<file path="src/rtl/inv_pipe_if.sv">
// Mask-configuration handshake between a configuring master and inv_pipe.
interface inv_pipe_if #(
  parameter int WIDTH = 8
);
  logic             cfg_valid;
  logic [WIDTH-1:0] cfg_data;
  logic             cfg_ready;

  modport master (output cfg_valid, output cfg_data, input cfg_ready);
  modport slave  (input cfg_valid, input cfg_data, output cfg_ready);
endinterface

</file>
<file path="src/rtl/inv_pipe.sv">
// Per-channel pass/invert/mask/hold conditioning followed by a fixed-latency
// register pipeline, with a fill flag and a saturating output-change counter.
module inv_pipe #(
  parameter int WIDTH = 8,
  parameter int DEPTH = 2,
  parameter int CNT_W = 8
) (
  input  logic             clk,
  input  logic             rst,
  input  logic [WIDTH-1:0] din,
  input  logic [1:0]       mode,
  inv_pipe_if.slave        cfg,
  input  logic             cnt_clr,
  output logic [WIDTH-1:0] dout,
  output logic             dout_valid,
  output logic [CNT_W-1:0] edge_cnt
);

  localparam int                FILL_W    = $clog2(DEPTH + 1);
  localparam logic [FILL_W-1:0] FILL_MAX  = FILL_W'(DEPTH);
  localparam logic [FILL_W-1:0] FILL_LAST = FILL_W'(DEPTH - 1);
  localparam logic [CNT_W-1:0]  CNT_MAX   = {CNT_W{1'b1}};

  logic [WIDTH-1:0]  stage_r [DEPTH];
  logic [WIDTH-1:0]  mask_r;
  logic              cfg_ready_r;
  logic [FILL_W-1:0] fill_r;
  logic              dout_valid_r;
  logic [CNT_W-1:0]  edge_cnt_r;

  logic [WIDTH-1:0]  stage0_next_s;
  logic [WIDTH-1:0]  dout_next_s;
  logic              accept_s;

  // Stage-0 conditioning and mask-load acceptance
  always_comb begin
    stage0_next_s = stage_r[0];
    accept_s      = cfg.cfg_valid & cfg_ready_r;
    case (mode)
      2'b00:   stage0_next_s = din;
      2'b01:   stage0_next_s = ~din;
      2'b10:   stage0_next_s = din ^ mask_r;
      2'b11:   stage0_next_s = stage_r[0];
      default: stage0_next_s = stage_r[0];
    endcase
  end

  // The value dout will take on the coming edge, used by the change counter
  generate
    if (DEPTH == 1) begin : g_next_d1
      assign dout_next_s = stage0_next_s;
    end else begin : g_next_dn
      assign dout_next_s = stage_r[DEPTH-2];
    end
  endgenerate

  // Data pipeline: stage 0 conditioned, later stages shift unconditionally
  always_ff @(posedge clk) begin
    if (rst) begin
      for (int i = 0; i < DEPTH; i++) begin
        stage_r[i] <= {WIDTH{1'b0}};
      end
    end else begin
      stage_r[0] <= stage0_next_s;
      for (int i = 1; i < DEPTH; i++) begin
        stage_r[i] <= stage_r[i-1];
      end
    end
  end

  // Mask register with one-cycle busy after every accepted load
  always_ff @(posedge clk) begin
    if (rst) begin
      mask_r      <= {WIDTH{1'b0}};
      cfg_ready_r <= 1'b1;
    end else begin
      if (accept_s) begin
        mask_r <= cfg.cfg_data;
      end else begin
        mask_r <= mask_r;
      end
      cfg_ready_r <= ~accept_s;
    end
  end

  // Saturating fill counter; valid is registered so it rises on edge DEPTH
  always_ff @(posedge clk) begin
    if (rst) begin
      fill_r       <= {FILL_W{1'b0}};
      dout_valid_r <= 1'b0;
    end else begin
      if (fill_r != FILL_MAX) begin
        fill_r <= fill_r + FILL_W'(1);
      end else begin
        fill_r <= fill_r;
      end
      dout_valid_r <= (fill_r >= FILL_LAST);
    end
  end

  // Output-change counter, gated by an already-valid output; clear wins
  always_ff @(posedge clk) begin
    if (rst) begin
      edge_cnt_r <= {CNT_W{1'b0}};
    end else if (cnt_clr) begin
      edge_cnt_r <= {CNT_W{1'b0}};
    end else if (dout_valid_r && (dout_next_s != stage_r[DEPTH-1]) &&
                 (edge_cnt_r != CNT_MAX)) begin
      edge_cnt_r <= edge_cnt_r + CNT_W'(1);
    end else begin
      edge_cnt_r <= edge_cnt_r;
    end
  end

  assign dout          = stage_r[DEPTH-1];
  assign dout_valid    = dout_valid_r;
  assign edge_cnt      = edge_cnt_r;
  assign cfg.cfg_ready = cfg_ready_r;

endmodule

</file>
<file path="src/flat_wrapper.sv">
// flat-port wrapper written by rule: the top's interface ports become plain ports
module inv_pipe_flat 
#(
  parameter int WIDTH = 8,
  parameter int DEPTH = 2,
  parameter int CNT_W = 8
)
  (clk, rst, din, mode, cnt_clr, dout, dout_valid, edge_cnt, cfg_cfg_valid, cfg_cfg_data, cfg_cfg_ready);
  inv_pipe_if #(.WIDTH(WIDTH)) cfg_i ();
  input  logic clk;
  input  logic rst;
  input  logic [WIDTH-1:0] din;
  input  logic [1:0] mode;
  input  logic cnt_clr;
  output logic [WIDTH-1:0] dout;
  output logic dout_valid;
  output logic [CNT_W-1:0] edge_cnt;
  input wire logic [$bits(cfg_i.cfg_valid)-1:0] cfg_cfg_valid;
  input wire logic [$bits(cfg_i.cfg_data)-1:0] cfg_cfg_data;
  output wire logic [$bits(cfg_i.cfg_ready)-1:0] cfg_cfg_ready;
  assign cfg_i.cfg_valid = cfg_cfg_valid;
  assign cfg_i.cfg_data = cfg_cfg_data;
  assign cfg_cfg_ready = cfg_i.cfg_ready;
  inv_pipe #(.WIDTH(WIDTH), .DEPTH(DEPTH), .CNT_W(CNT_W)) u_core (.clk(clk), .rst(rst), .din(din), .mode(mode), .cfg(cfg_i), .cnt_clr(cnt_clr), .dout(dout), .dout_valid(dout_valid), .edge_cnt(edge_cnt));
endmodule
</file>
<file path="config.mk">
export PLATFORM = asap7
export DESIGN_NAME = inv_pipe_flat
export DESIGN_NICKNAME = d
export VERILOG_FILES = /design/src/rtl/inv_pipe_if.sv /design/src/rtl/inv_pipe.sv /design/src/flat_wrapper.sv
export SDC_FILE = /design/constraint.sdc
export NUM_CORES = 1
export LEC_CHECK = 0
export BUFFER_PORTS_ARGS = -buffer_cell BUFx2_ASAP7_75t_R
export CAP_MARGIN = 20
export CELL_PAD_IN_SITES_DETAIL_PLACEMENT = 1
export CELL_PAD_IN_SITES_GLOBAL_PLACEMENT = 2
export CORE_ASPECT_RATIO = 1.5
export CORE_MARGIN = 1
export CORE_UTILIZATION = 35
export CORNER = WC
export CTS_CLUSTER_DIAMETER = 40
export DETAILED_ROUTE_END_ITERATION = 8
export GPL_ROUTABILITY_DRIVEN = 0
export HOLD_SLACK_MARGIN = 15.0
export PLACE_DENSITY = 0.82
export SYNTH_ARGS = -nofsm -noshare
export SYNTH_HDL_FRONTEND = slang
export SYNTH_SLANG_ARGS = --single-unit
</file>
<file path="constraint.sdc">
# times in ps, capacitances in fF
create_clock -name clk -period 1010 [get_ports clk]
set_input_delay 101 -clock clk [delete_from_list [all_inputs] [get_ports clk]]
set_output_delay 101 -clock clk [all_outputs]
set_load 2 [all_outputs]
</file>
==> results of run 1 <==
-- path summary, 6_finish.rpt --
kind | slack [ps] | end | from
worst min register to register | 80 | u_core.dout_valid$_SDFF_PP0_ | u_core.fill_r[1]$_SDFFE_PP0P_
worst max-delay path | 565 | u_core.edge_cnt[0]$_SDFFE_PP0P_ | u_core.edge_cnt[1]$_SDFFE_PP0P_
worst max register to register | 565 | u_core.edge_cnt[0]$_SDFFE_PP0P_ | u_core.edge_cnt[1]$_SDFFE_PP0P_
worst min-delay path | 35 | u_core.edge_cnt[7]$_SDFFE_PP0P_ | cnt_clr
-- layout by cell type, fill, tap and decap left out, types with 4 or more instances in the layout --
master and count:
AND3x1 10, OR3x1 10, XOR2x2 17, OA211x2 17, OA21x2 17, DFFHQNx1 36
BUFx2 44, AO21x1 4, NOR2x1 12, NAND2x1 13, INVx1 29, OR4x1 5
AND3x2 4
-- cell type report --
class	count	share of cell area, %
Tap cell	76	7.23
Timing Repair Buffer	39	9.28
Multi-Input combinational cell	120	42.2
Clock buffer	8	2.90
Sequential cell	36	34.3
Inverter	29	4.14
-- power by group --
part	leakage, nW	internal [W]	switching (W)
registers	99.7	0.0000360	0.00000220
logic	224	0.00000876	0.00000591
clock network	15.1	0.0000118	0.0000109
total	339	0.0000566	0.0000190
-- sequential cells by signal, summed over array words and instances, names as in the netlist --
register	flops
u_core.mask_r	8
u_core.cfg.cfg_ready	1
u_core.edge_cnt	8
u_core.dout_valid	1
u_core.stage_r	16
u_core.fill_r	2
-- logic make-up (layout without fill, tap and decap cells) --
group	Yosys count	in the layout	synth area share, %
buffers and inverters	45	76	9.67
AOI/OAI and AO/OA	43	43	18.2
and+or+nand+nor	59	59	20.5
xor gates and xnor gates	18	18	11.1
DFF	36	36	40.5
-- metal layers --
metal	up-vias	GRT usage, %	part of all wire [%]	wire (um)
M1	715	-	-	-
M2	893	9.53	37	158
M3	59	11.1	50	215
M4	23	2.40	7.4	32
M5	0	2.52	5.8	25
M6	0	0	0	0
M7	-	0	0	0
-- metrics by stage --
| step | std cells | area (um2) | total power (W) |
|---|---|---|---|
| after floorplan | 201 | 25.9 | 0.0000525 |
| after global placement | 300 | 29.7 | 0.0000545 |
| after detailed placement | 300 | 29.7 | 0.0000547 |
| after CTS | 308 | 30.6 | 0.0000767 |
| after global routing | 308 | 30.6 | 0.0000785 |
| final | 308 | 30.6 | 0.0000759 |
-- critical path, cell delays in order, from the launching register on --
cell and delay [ps]:
DFFHQNx1 104, OR4x1 79, OR5x1 75, OA211x2 84
XNOR2x2 54, AND2x2 29
==> results.py, run 1 <==
metrics = {
    "clocking": {
        "clock_latency_ps": 77,
        "cts_resized": 0,
        "postCtsSetupRepairBufs": 0,
        "cts_root_buffer": "BUFx2",
        "htree_num_levels": 2,
        "cts.clk_slew.worst_paths_ps": 53,
        "clock_path_buffers": 2,
        "clkSinkCount": 36,
        "cts_tree": "done",
        "cts_made_buffers": 5,
        "postCtsHoldBufs": 0,
    },
    "final_layout": {
        "fillerInstances": 482,
        "antenna_cells": 0,
        "seqCellArea_um2": 10.5,
        "post-route-util_pct": 42.9,
        "drive_above_1_share_pct": 46.1,
        "syn_to_final_growth_pct": 18.2,
        "nets": 253,
        "multi_input_area_um2": 12.9,
    },
    "synth": {
        "synthTopCellsByArea": "DFFHQNx1 (40%), XOR2x2 (11%), OA211x2 (7.6%)",
        "netlist_instances": 201,
        "synth-main-ff-cell": "DFFHQNx1",
        "syn_area_um2": 25.9,
        "synth_top_area_share_pct": 40.5,
        "yosysTopAreaCell": "DFFHQNx1",
        "ys_seq_elements": 36,
        "yosysWarningCount": 1,
        "syn_area_per_cell_um2": 0.129,
        "yosysSeqAreaShare_pct": 40.5,
        "synth_common_cells": "DFFHQNx1 (36), INVx1 (29), OA211x2 (17), OA21x2 (17), XOR2x2 (17)",
        "yosysMostFrequentCell": "DFFHQNx1",
        "ys_types": 21,
        "synth_nets": 223,
        "synthArstFlopShare_pct": 0,
    },
    "pwr": {
        "leakage_nw": 339,
        "power_density_nw_per_um2": 2480,
        "peakVddDrop_mv": 0.589,
    },
    "sta": {
        "fin_crit_ps": 445,
        "slew_viol_final": 0,
        "rsz0062_at_grt": "no",
        "relSlewSlack_pct": 31.3,
        "whs_ps": 35.5,
        "setup_viol": 0,
        "fmax_mhz": 2250,
        "period_share_pct": 44.1,
        "hold_violations": 0,
        "final.setup.worst_slack_ps": 565,
        "setup-tns-final_ps": 0,
        "max_slew.worst_pin.slew_ps": 220,
        "skew_ps": 6.88,
    },
    "global_route": {
        "grt_max_degree": 19,
        "grt_pass1_wl_um": 747,
        "grt.total_usage_pct": 5.23,
        "first_global_vias": 1797,
        "grt_overflow_total": 0,
    },
    "detailed_routing": {
        "final_antenna_net_count": 0,
        "wirelength_um": 432,
        "avgViaCountPerCell": 5.49,
        "num_vias": 1690,
        "first_pass_iters": 3,
        "drt_iter0_drc": 32,
        "drc_errors": 0,
        "routedWlPerCell_um": 1.40,
    },
    "floorplanning": {
        "core_um2": 71.5,
        "dieArea_um2": 113,
        "dieWidth_um": 9.03,
        "row_count": 38,
        "die_y_um": 12.5,
        "start_util_pct": 36.3,
        "pin_count": 40,
    },
    "place": {
        "dpl_worst_slack_ps": 567,
        "port_buffers": 39,
        "hpwl_um": 342,
    },
    "critical_path": {
        "crit_arrival_ps": 502,
        "required_ps": 1067,
        "reg2reg_depth": 5,
        "path_class": "register to register",
        "crit_fanout": 11,
        "end_kind": "register",
        "cp-start-kind": "register",
    },
    "worst_hold_path": {
        "hp-class": "primary input to register",
        "hold_depth": 2,
    },
    "job": {
        "max_cap_viol_count": 0,
    },
    "outcome": {
        "status": "finished, final reports clean",
    },
}
(Power assumes the default switching activity.)
==> inputs of run 2 (changes only) <==
==> constraint.sdc (replaced) <==
# times in ps, capacitances in fF
create_clock -name clk -period 430 [get_ports clk]
set_input_delay 43 -clock clk [delete_from_list [all_inputs] [get_ports clk]]
set_output_delay 43 -clock clk [all_outputs]
set_load 2 [all_outputs]
==> run 2 against run 1 <==
Non-clock buffer count up 16. Via count up 1.5%. Core utilization up 1.6 points. Combinational power up 140%. Hold slack worse by 13 ps. Final area up 3.8%. Clock power up 130%. Critical path type unchanged. Largest cell class unchanged.
==> results.py, run 2 (synthesized netlist as in run 1, its figures left out) <==
metrics = {
    "global_route": {
        "grt_max_degree": 19,
        "m2_usage_pct": 9.67,
        "grt_util_m3_pct": 11.3,
        "busiest_layer": "M3",
        "grt_overflow_total": 0,
        "grt_pass1_wl_um": 755,
        "grt.total_usage_pct": 5.29,
        "first_global_vias": 1808,
        "grtUsagem4_pct": 2.25,
    },
    "worst_hold_path": {
        "hp-class": "primary input to register",
    },
    "detailed_routing": {
        "avgViaCountPerCell": 5.29,
        "final_antenna_net_count": 0,
        "wirelength_m2_um": 166,
        "m4_length_um": 29,
        "wirelength_um": 448,
        "first_pass_iters": 4,
        "drt_iter0_drc": 30,
        "drc_errors": 0,
        "num_vias": 1715,
        "m3_length_um": 225,
        "routedWlPerCell_um": 1.38,
    },
    "sta": {
        "setup_viol": 0,
        "whs_ps": 22.1,
        "rsz0062_at_grt": "no",
        "setup-tns-final_ps": 0,
        "skew_ps": 7.83,
        "period_share_pct": 97.7,
        "hold_violations": 0,
        "slew_viol_final": 0,
        "relSlewSlack_pct": 32.3,
        "max_slew.worst_pin.slew_ps": 217,
        "fin_crit_ps": 420,
        "fmax_mhz": 2380,
    },
    "critical_path": {
        "cpLargestDelayFamily": "simple AND/OR/NAND/NOR gates",
        "path_cells": "OR4x1 > OR5x1 > OA211x2 > XNOR2x2 > AND2x2",
        "crit_fanout": 11,
        "slowest_delay_ps": 93,
        "path_class": "register to register",
        "end_kind": "register",
        "cp_slowest_cell": "DFFHQNx1",
        "cp-start-kind": "register",
        "crit_arrival_ps": 477,
        "crit_buf_inv": 0,
        "required_ps": 487,
    },
    "job": {
        "max_cap_viol_count": 0,
    },
    "final_layout": {
        "post-route-util_pct": 44.5,
        "nets": 269,
        "final_cell_mix": "BUFx2 (60), DFFHQNx1 (36), INVx1 (29)",
        "final_common_cell": "BUFx2",
        "antenna_cells": 0,
        "largest_register": "u_core.stage_r",
        "stdcell_count": 324,
        "fillerInstances": 499,
        "largest_reg_flops": 16,
        "drive_above_1_share_pct": 49.6,
        "syn_to_final_growth_pct": 22.7,
    },
    "clocking": {
        "clkSinkCount": 36,
        "clock_path_buffers": 2,
        "cts_tree": "done",
        "cts.clk_slew.worst_paths_ps": 55,
        "postCtsSetupRepairBufs": 0,
        "htree_num_levels": 2,
        "cts_made_buffers": 5,
        "cts_root_buffer": "BUFx2",
        "clock_latency_ps": 78,
        "cts_resized": 0,
    },
    "place": {
        "placed_cells_incl_taps": 304,
        "hpwl_um": 350,
        "port_buffers": 39,
    },
    "floorplanning": {
        "row_count": 38,
        "dieArea_um2": 113,
        "pin_count": 40,
        "core_um2": 71.5,
        "start_util_pct": 36.3,
        "dieWidth_um": 9.03,
        "die_y_um": 12.5,
    },
    "pwr": {
        "leakage_nw": 358,
        "power_density_nw_per_um2": 5640,
        "finalPower_w": 0.000179,
        "peakVddDrop_mv": 1.47,
    },
    "outcome": {
        "status": "finished, final reports clean",
    },
}
run 2: changes by cell type in the layout (fill, tap and decap cells not counted), sizes merged:
| cell | previous run | this run |
|---|---|---|
| BUF | 47 | 63 |
run 2: worst min-delay path: cells and delay by family:
kind,cells,cell delay (ps)
AO/OA/AOI/OAI,1,34
buffers and inverters,1,27
AND/OR/NAND/NOR,1,25
run 2: final cells by class:
class	instances	area, um2	area share [%]
multi-input cells	120	12.9	40.6
well taps	76	2.22	6.97
clock buffers	8	0.889	2.80
flip-flops and latches	36	10.5	33.0
inverters	29	1.27	3.99
repair buffers	55	4.01	12.6
run 2: power by group:
part / internal, W / switching, W
clock: 0.0000278 / 0.0000257
combinational: 0.0000217 / 0.0000144
sequential: 0.0000845 / 0.00000494
run 2: worst paths after layout:
check	endpoint	slack, ps	depth (start not counted)	startpoint
max	u_core.edge_cnt[0]$_SDFFE_PP0P_	10	5	u_core.edge_cnt[3]$_SDFFE_PP0P_
max reg2reg	u_core.edge_cnt[0]$_SDFFE_PP0P_	10	5	u_core.edge_cnt[3]$_SDFFE_PP0P_
min reg2reg	u_core.dout_valid$_SDFF_PP0_	79	1	u_core.fill_r[0]$_SDFFE_PP0P_
min	u_core.stage_r[0][6]$_SDFFE_PP0N_	22	3	din[6]
run 2: stage by stage:
step,worst slack (ps),area (um2)
2_1_floorplan,9.25,25.9
3_3_place_gp,24.3,30.0
3_5_place_dp,16.3,30.0
4_1_cts,5.90,31.8
5_1_grt,2.43,31.8
6_report,9.91,31.8
run 2: what timing repair did:
item / CTS / global route
hold buffers: 12 / 0
hold endpoints to repair: 18 / 0
setup endpoints to repair: 0 / 1
run 2: per-layer routing:
layer / vias to the layer above / share of wire [%]
M5: 0 / 5.8
M2: 891 / 37
M3: 51 / 50
M7: - / 0
M6: 0 / 0
M4: 26 / 6.5
M1: 747 / -
==> inputs of run 3 (changes only) <==
==> constraint.sdc (replaced) <==
# times in ps, capacitances in fF
create_clock -name clk -period 425 [get_ports clk]
set_input_delay 42.5 -clock clk [delete_from_list [all_inputs] [get_ports clk]]
set_output_delay 42.5 -clock clk [all_outputs]
set_load 2 [all_outputs]
==> run 3 against run 2 <==
Clock skew shrank 1.2 ps. Highest routed layer unchanged. Clock-buffer cell count did not move. Final area down 0.69%. Largest cell class unchanged. Routed wire length increased by 1.8%.
==> results.py, run 3 (synthesized netlist as in run 1, its figures left out) <==
metrics = {
    "outcome": {
        "status": "finished, final reports clean",
    },
    "floorplanning": {
        "core_um2": 71.5,
        "dieArea_um2": 113,
        "dieWidth_um": 9.03,
        "pin_count": 40,
        "start_util_pct": 36.3,
        "die_y_um": 12.5,
        "row_count": 38,
    },
    "detailed_routing": {
        "num_vias": 1714,
        "drt_iter0_drc": 25,
        "wirelength_um": 456,
        "routedWlPerCell_um": 1.41,
        "final_antenna_net_count": 0,
        "first_pass_iters": 2,
        "avgViaCountPerCell": 5.29,
        "drc_errors": 0,
    },
    "clocking": {
        "htree_num_levels": 2,
        "clock_path_buffers": 2,
        "cts_resized": 0,
        "postCtsSetupRepairBufs": 0,
        "clkSinkCount": 36,
        "cts_tree": "done",
        "cts_root_buffer": "BUFx2",
        "cts.clk_slew.worst_paths_ps": 51,
        "cts_made_buffers": 5,
        "clock_latency_ps": 77,
    },
    "final_layout": {
        "antenna_cells": 0,
        "final_common_cell": "BUFx2",
        "syn_to_final_growth_pct": 21.8,
        "fillerInstances": 487,
        "nets": 269,
        "seqCellArea_um2": 10.5,
        "multi_input_area_um2": 13.0,
        "largest_reg_flops": 16,
        "stdcell_count": 324,
        "drive_above_1_share_pct": 49.6,
        "final_cell_mix": "BUFx2 (61), DFFHQNx1 (36), INVx1 (29)",
        "post-route-util_pct": 44.2,
        "largest_register": "u_core.stage_r",
    },
    "job": {
        "max_cap_viol_count": 0,
    },
    "critical_path": {
        "r2r_setup_slack_ps": 8,
        "crit_fanout": 6,
        "cp-start-kind": "register",
        "r2r_start": "u_core.edge_cnt[3]$_SDFFE_PP0P_",
        "r2r-end": "u_core.edge_cnt[0]$_SDFFE_PP0P_",
        "path_class": "register to register",
        "crit_arrival_ps": 473,
        "required_ps": 482,
        "end_kind": "register",
        "reg2reg_depth": 5,
    },
    "global_route": {
        "grt_util_m3_pct": 11.8,
        "first_global_vias": 1829,
        "grt_overflow_total": 0,
        "grt.total_usage_pct": 5.30,
        "m2_usage_pct": 9.22,
        "busiest_layer": "M3",
        "grt_max_degree": 19,
        "grtUsagem4_pct": 2.25,
        "grt_pass1_wl_um": 748,
    },
    "pwr": {
        "comb_power_share_pct": 22.1,
        "peakVddDrop_mv": 1.56,
        "p_sw_share_pct": 26.6,
        "internal_power_w": 0.000124,
        "p_sw_w": 0.0000451,
        "leakage_nw": 351,
        "power_density_nw_per_um2": 5370,
        "pwr-share-clk_pct": 24.4,
        "seq_power_share_pct": 53.4,
    },
    "worst_hold_path": {
        "min_to": "u_core.stage_r[0][0]$_SDFFE_PP0N_",
        "hp-class": "primary input to register",
        "hold_depth": 3,
        "worst_hold_startpoint": "din[0]",
    },
    "sta": {
        "rsz0062_at_grt": "no",
        "hold_violations": 0,
        "fmax_mhz": 2400,
        "setup_viol": 0,
        "slew_viol_final": 0,
        "max_slew.worst_pin.slew_ps": 223,
        "skew_ps": 6.59,
        "setup-tns-final_ps": 0,
        "period_share_pct": 98.0,
        "fin_crit_ps": 417,
        "relSlewSlack_pct": 30.3,
    },
    "place": {
        "port_buffers": 39,
        "hpwl_um": 350,
        "placed_cells_incl_taps": 303,
    },
}
==> run 3: area by class of cell <==
cell class | instances | share of cell area (%)
multi-input cells | 121 | 41.3
flip-flops and latches | 36 | 33.2
repair buffers | 54 | 12.5
well taps | 76 | 7.02
inverters | 29 | 4.02
clock buffers | 8 | 1.99
==> run 3: routing by layer <==
metal  share of wire (%)  wire (um)
M4                   7.5         34
M2                    36        162
M5                   5.9         27
M3                    51        232
M6                     0          0
M7                     0          0
==> run 3: metrics by stage <==
step | setup slack [ps] | hold slack [ps] | power (W) | instance area [um2]
finish | 8.39 | 23.9 | 0.000170 | 31.6
global route | 1.95 | 17.5 | 0.000176 | 31.6
CTS | 7.00 | 19.7 | 0.000171 | 31.5
detailed placement | 16.4 | 65.5 | 0.000130 | 30.0
global placement | 19.4 | 64.5 | 0.000129 | 30.0
floorplan | 4.25 | 36.3 | 0.000124 | 25.9
==> run 3: power by group through the flow <==
stage                     registers [W]  logic (W)  clock network (W)
final                         0.0000906  0.0000375          0.0000414
after global routing          0.0000911  0.0000399          0.0000451
after CTS                     0.0000907  0.0000372          0.0000427
after detailed placement      0.0000940  0.0000358                  0
after global placement        0.0000938  0.0000355                  0
after floorplan               0.0000934  0.0000309                  0
==> run 3: worst max-delay path, cell delays in order (launching register included) <==
cell	delay [ps]
DFFHQNx1	90
OR4x1	67
OR5x1	78
OA211x2	81
XNOR2x2	51
AND2x2	28
==> run 3: timing repair <==
| action | in CTS | in global routing |
|---|---|---|
| setup endpoints to repair | 0 | 1 |
| endpoints found under the hold margin | 18 | 0 |
| hold buffers | 12 | 0 |
==> run 3: worst max-delay path by stage <==
stage / cells past startpoint / endpoint / from / slack, ps
3_5_place_dp: 5 / u_core.edge_cnt[0]$_SDFFE_PP0P_ / u_core.edge_cnt[3]$_SDFFE_PP0P_ / 16
3_3_place_gp: 5 / u_core.edge_cnt[0]$_SDFFE_PP0P_ / u_core.edge_cnt[3]$_SDFFE_PP0P_ / 19
5_1_grt: 5 / u_core.edge_cnt[0]$_SDFFE_PP0P_ / u_core.edge_cnt[3]$_SDFFE_PP0P_ / 2
6_report: 5 / u_core.edge_cnt[0]$_SDFFE_PP0P_ / u_core.edge_cnt[3]$_SDFFE_PP0P_ / 8
2_1_floorplan: 6 / u_core.edge_cnt[4]$_SDFFE_PP0P_ / u_core.edge_cnt[0]$_SDFFE_PP0P_ / 4
4_1_cts: 5 / u_core.edge_cnt[0]$_SDFFE_PP0P_ / u_core.edge_cnt[3]$_SDFFE_PP0P_ / 7
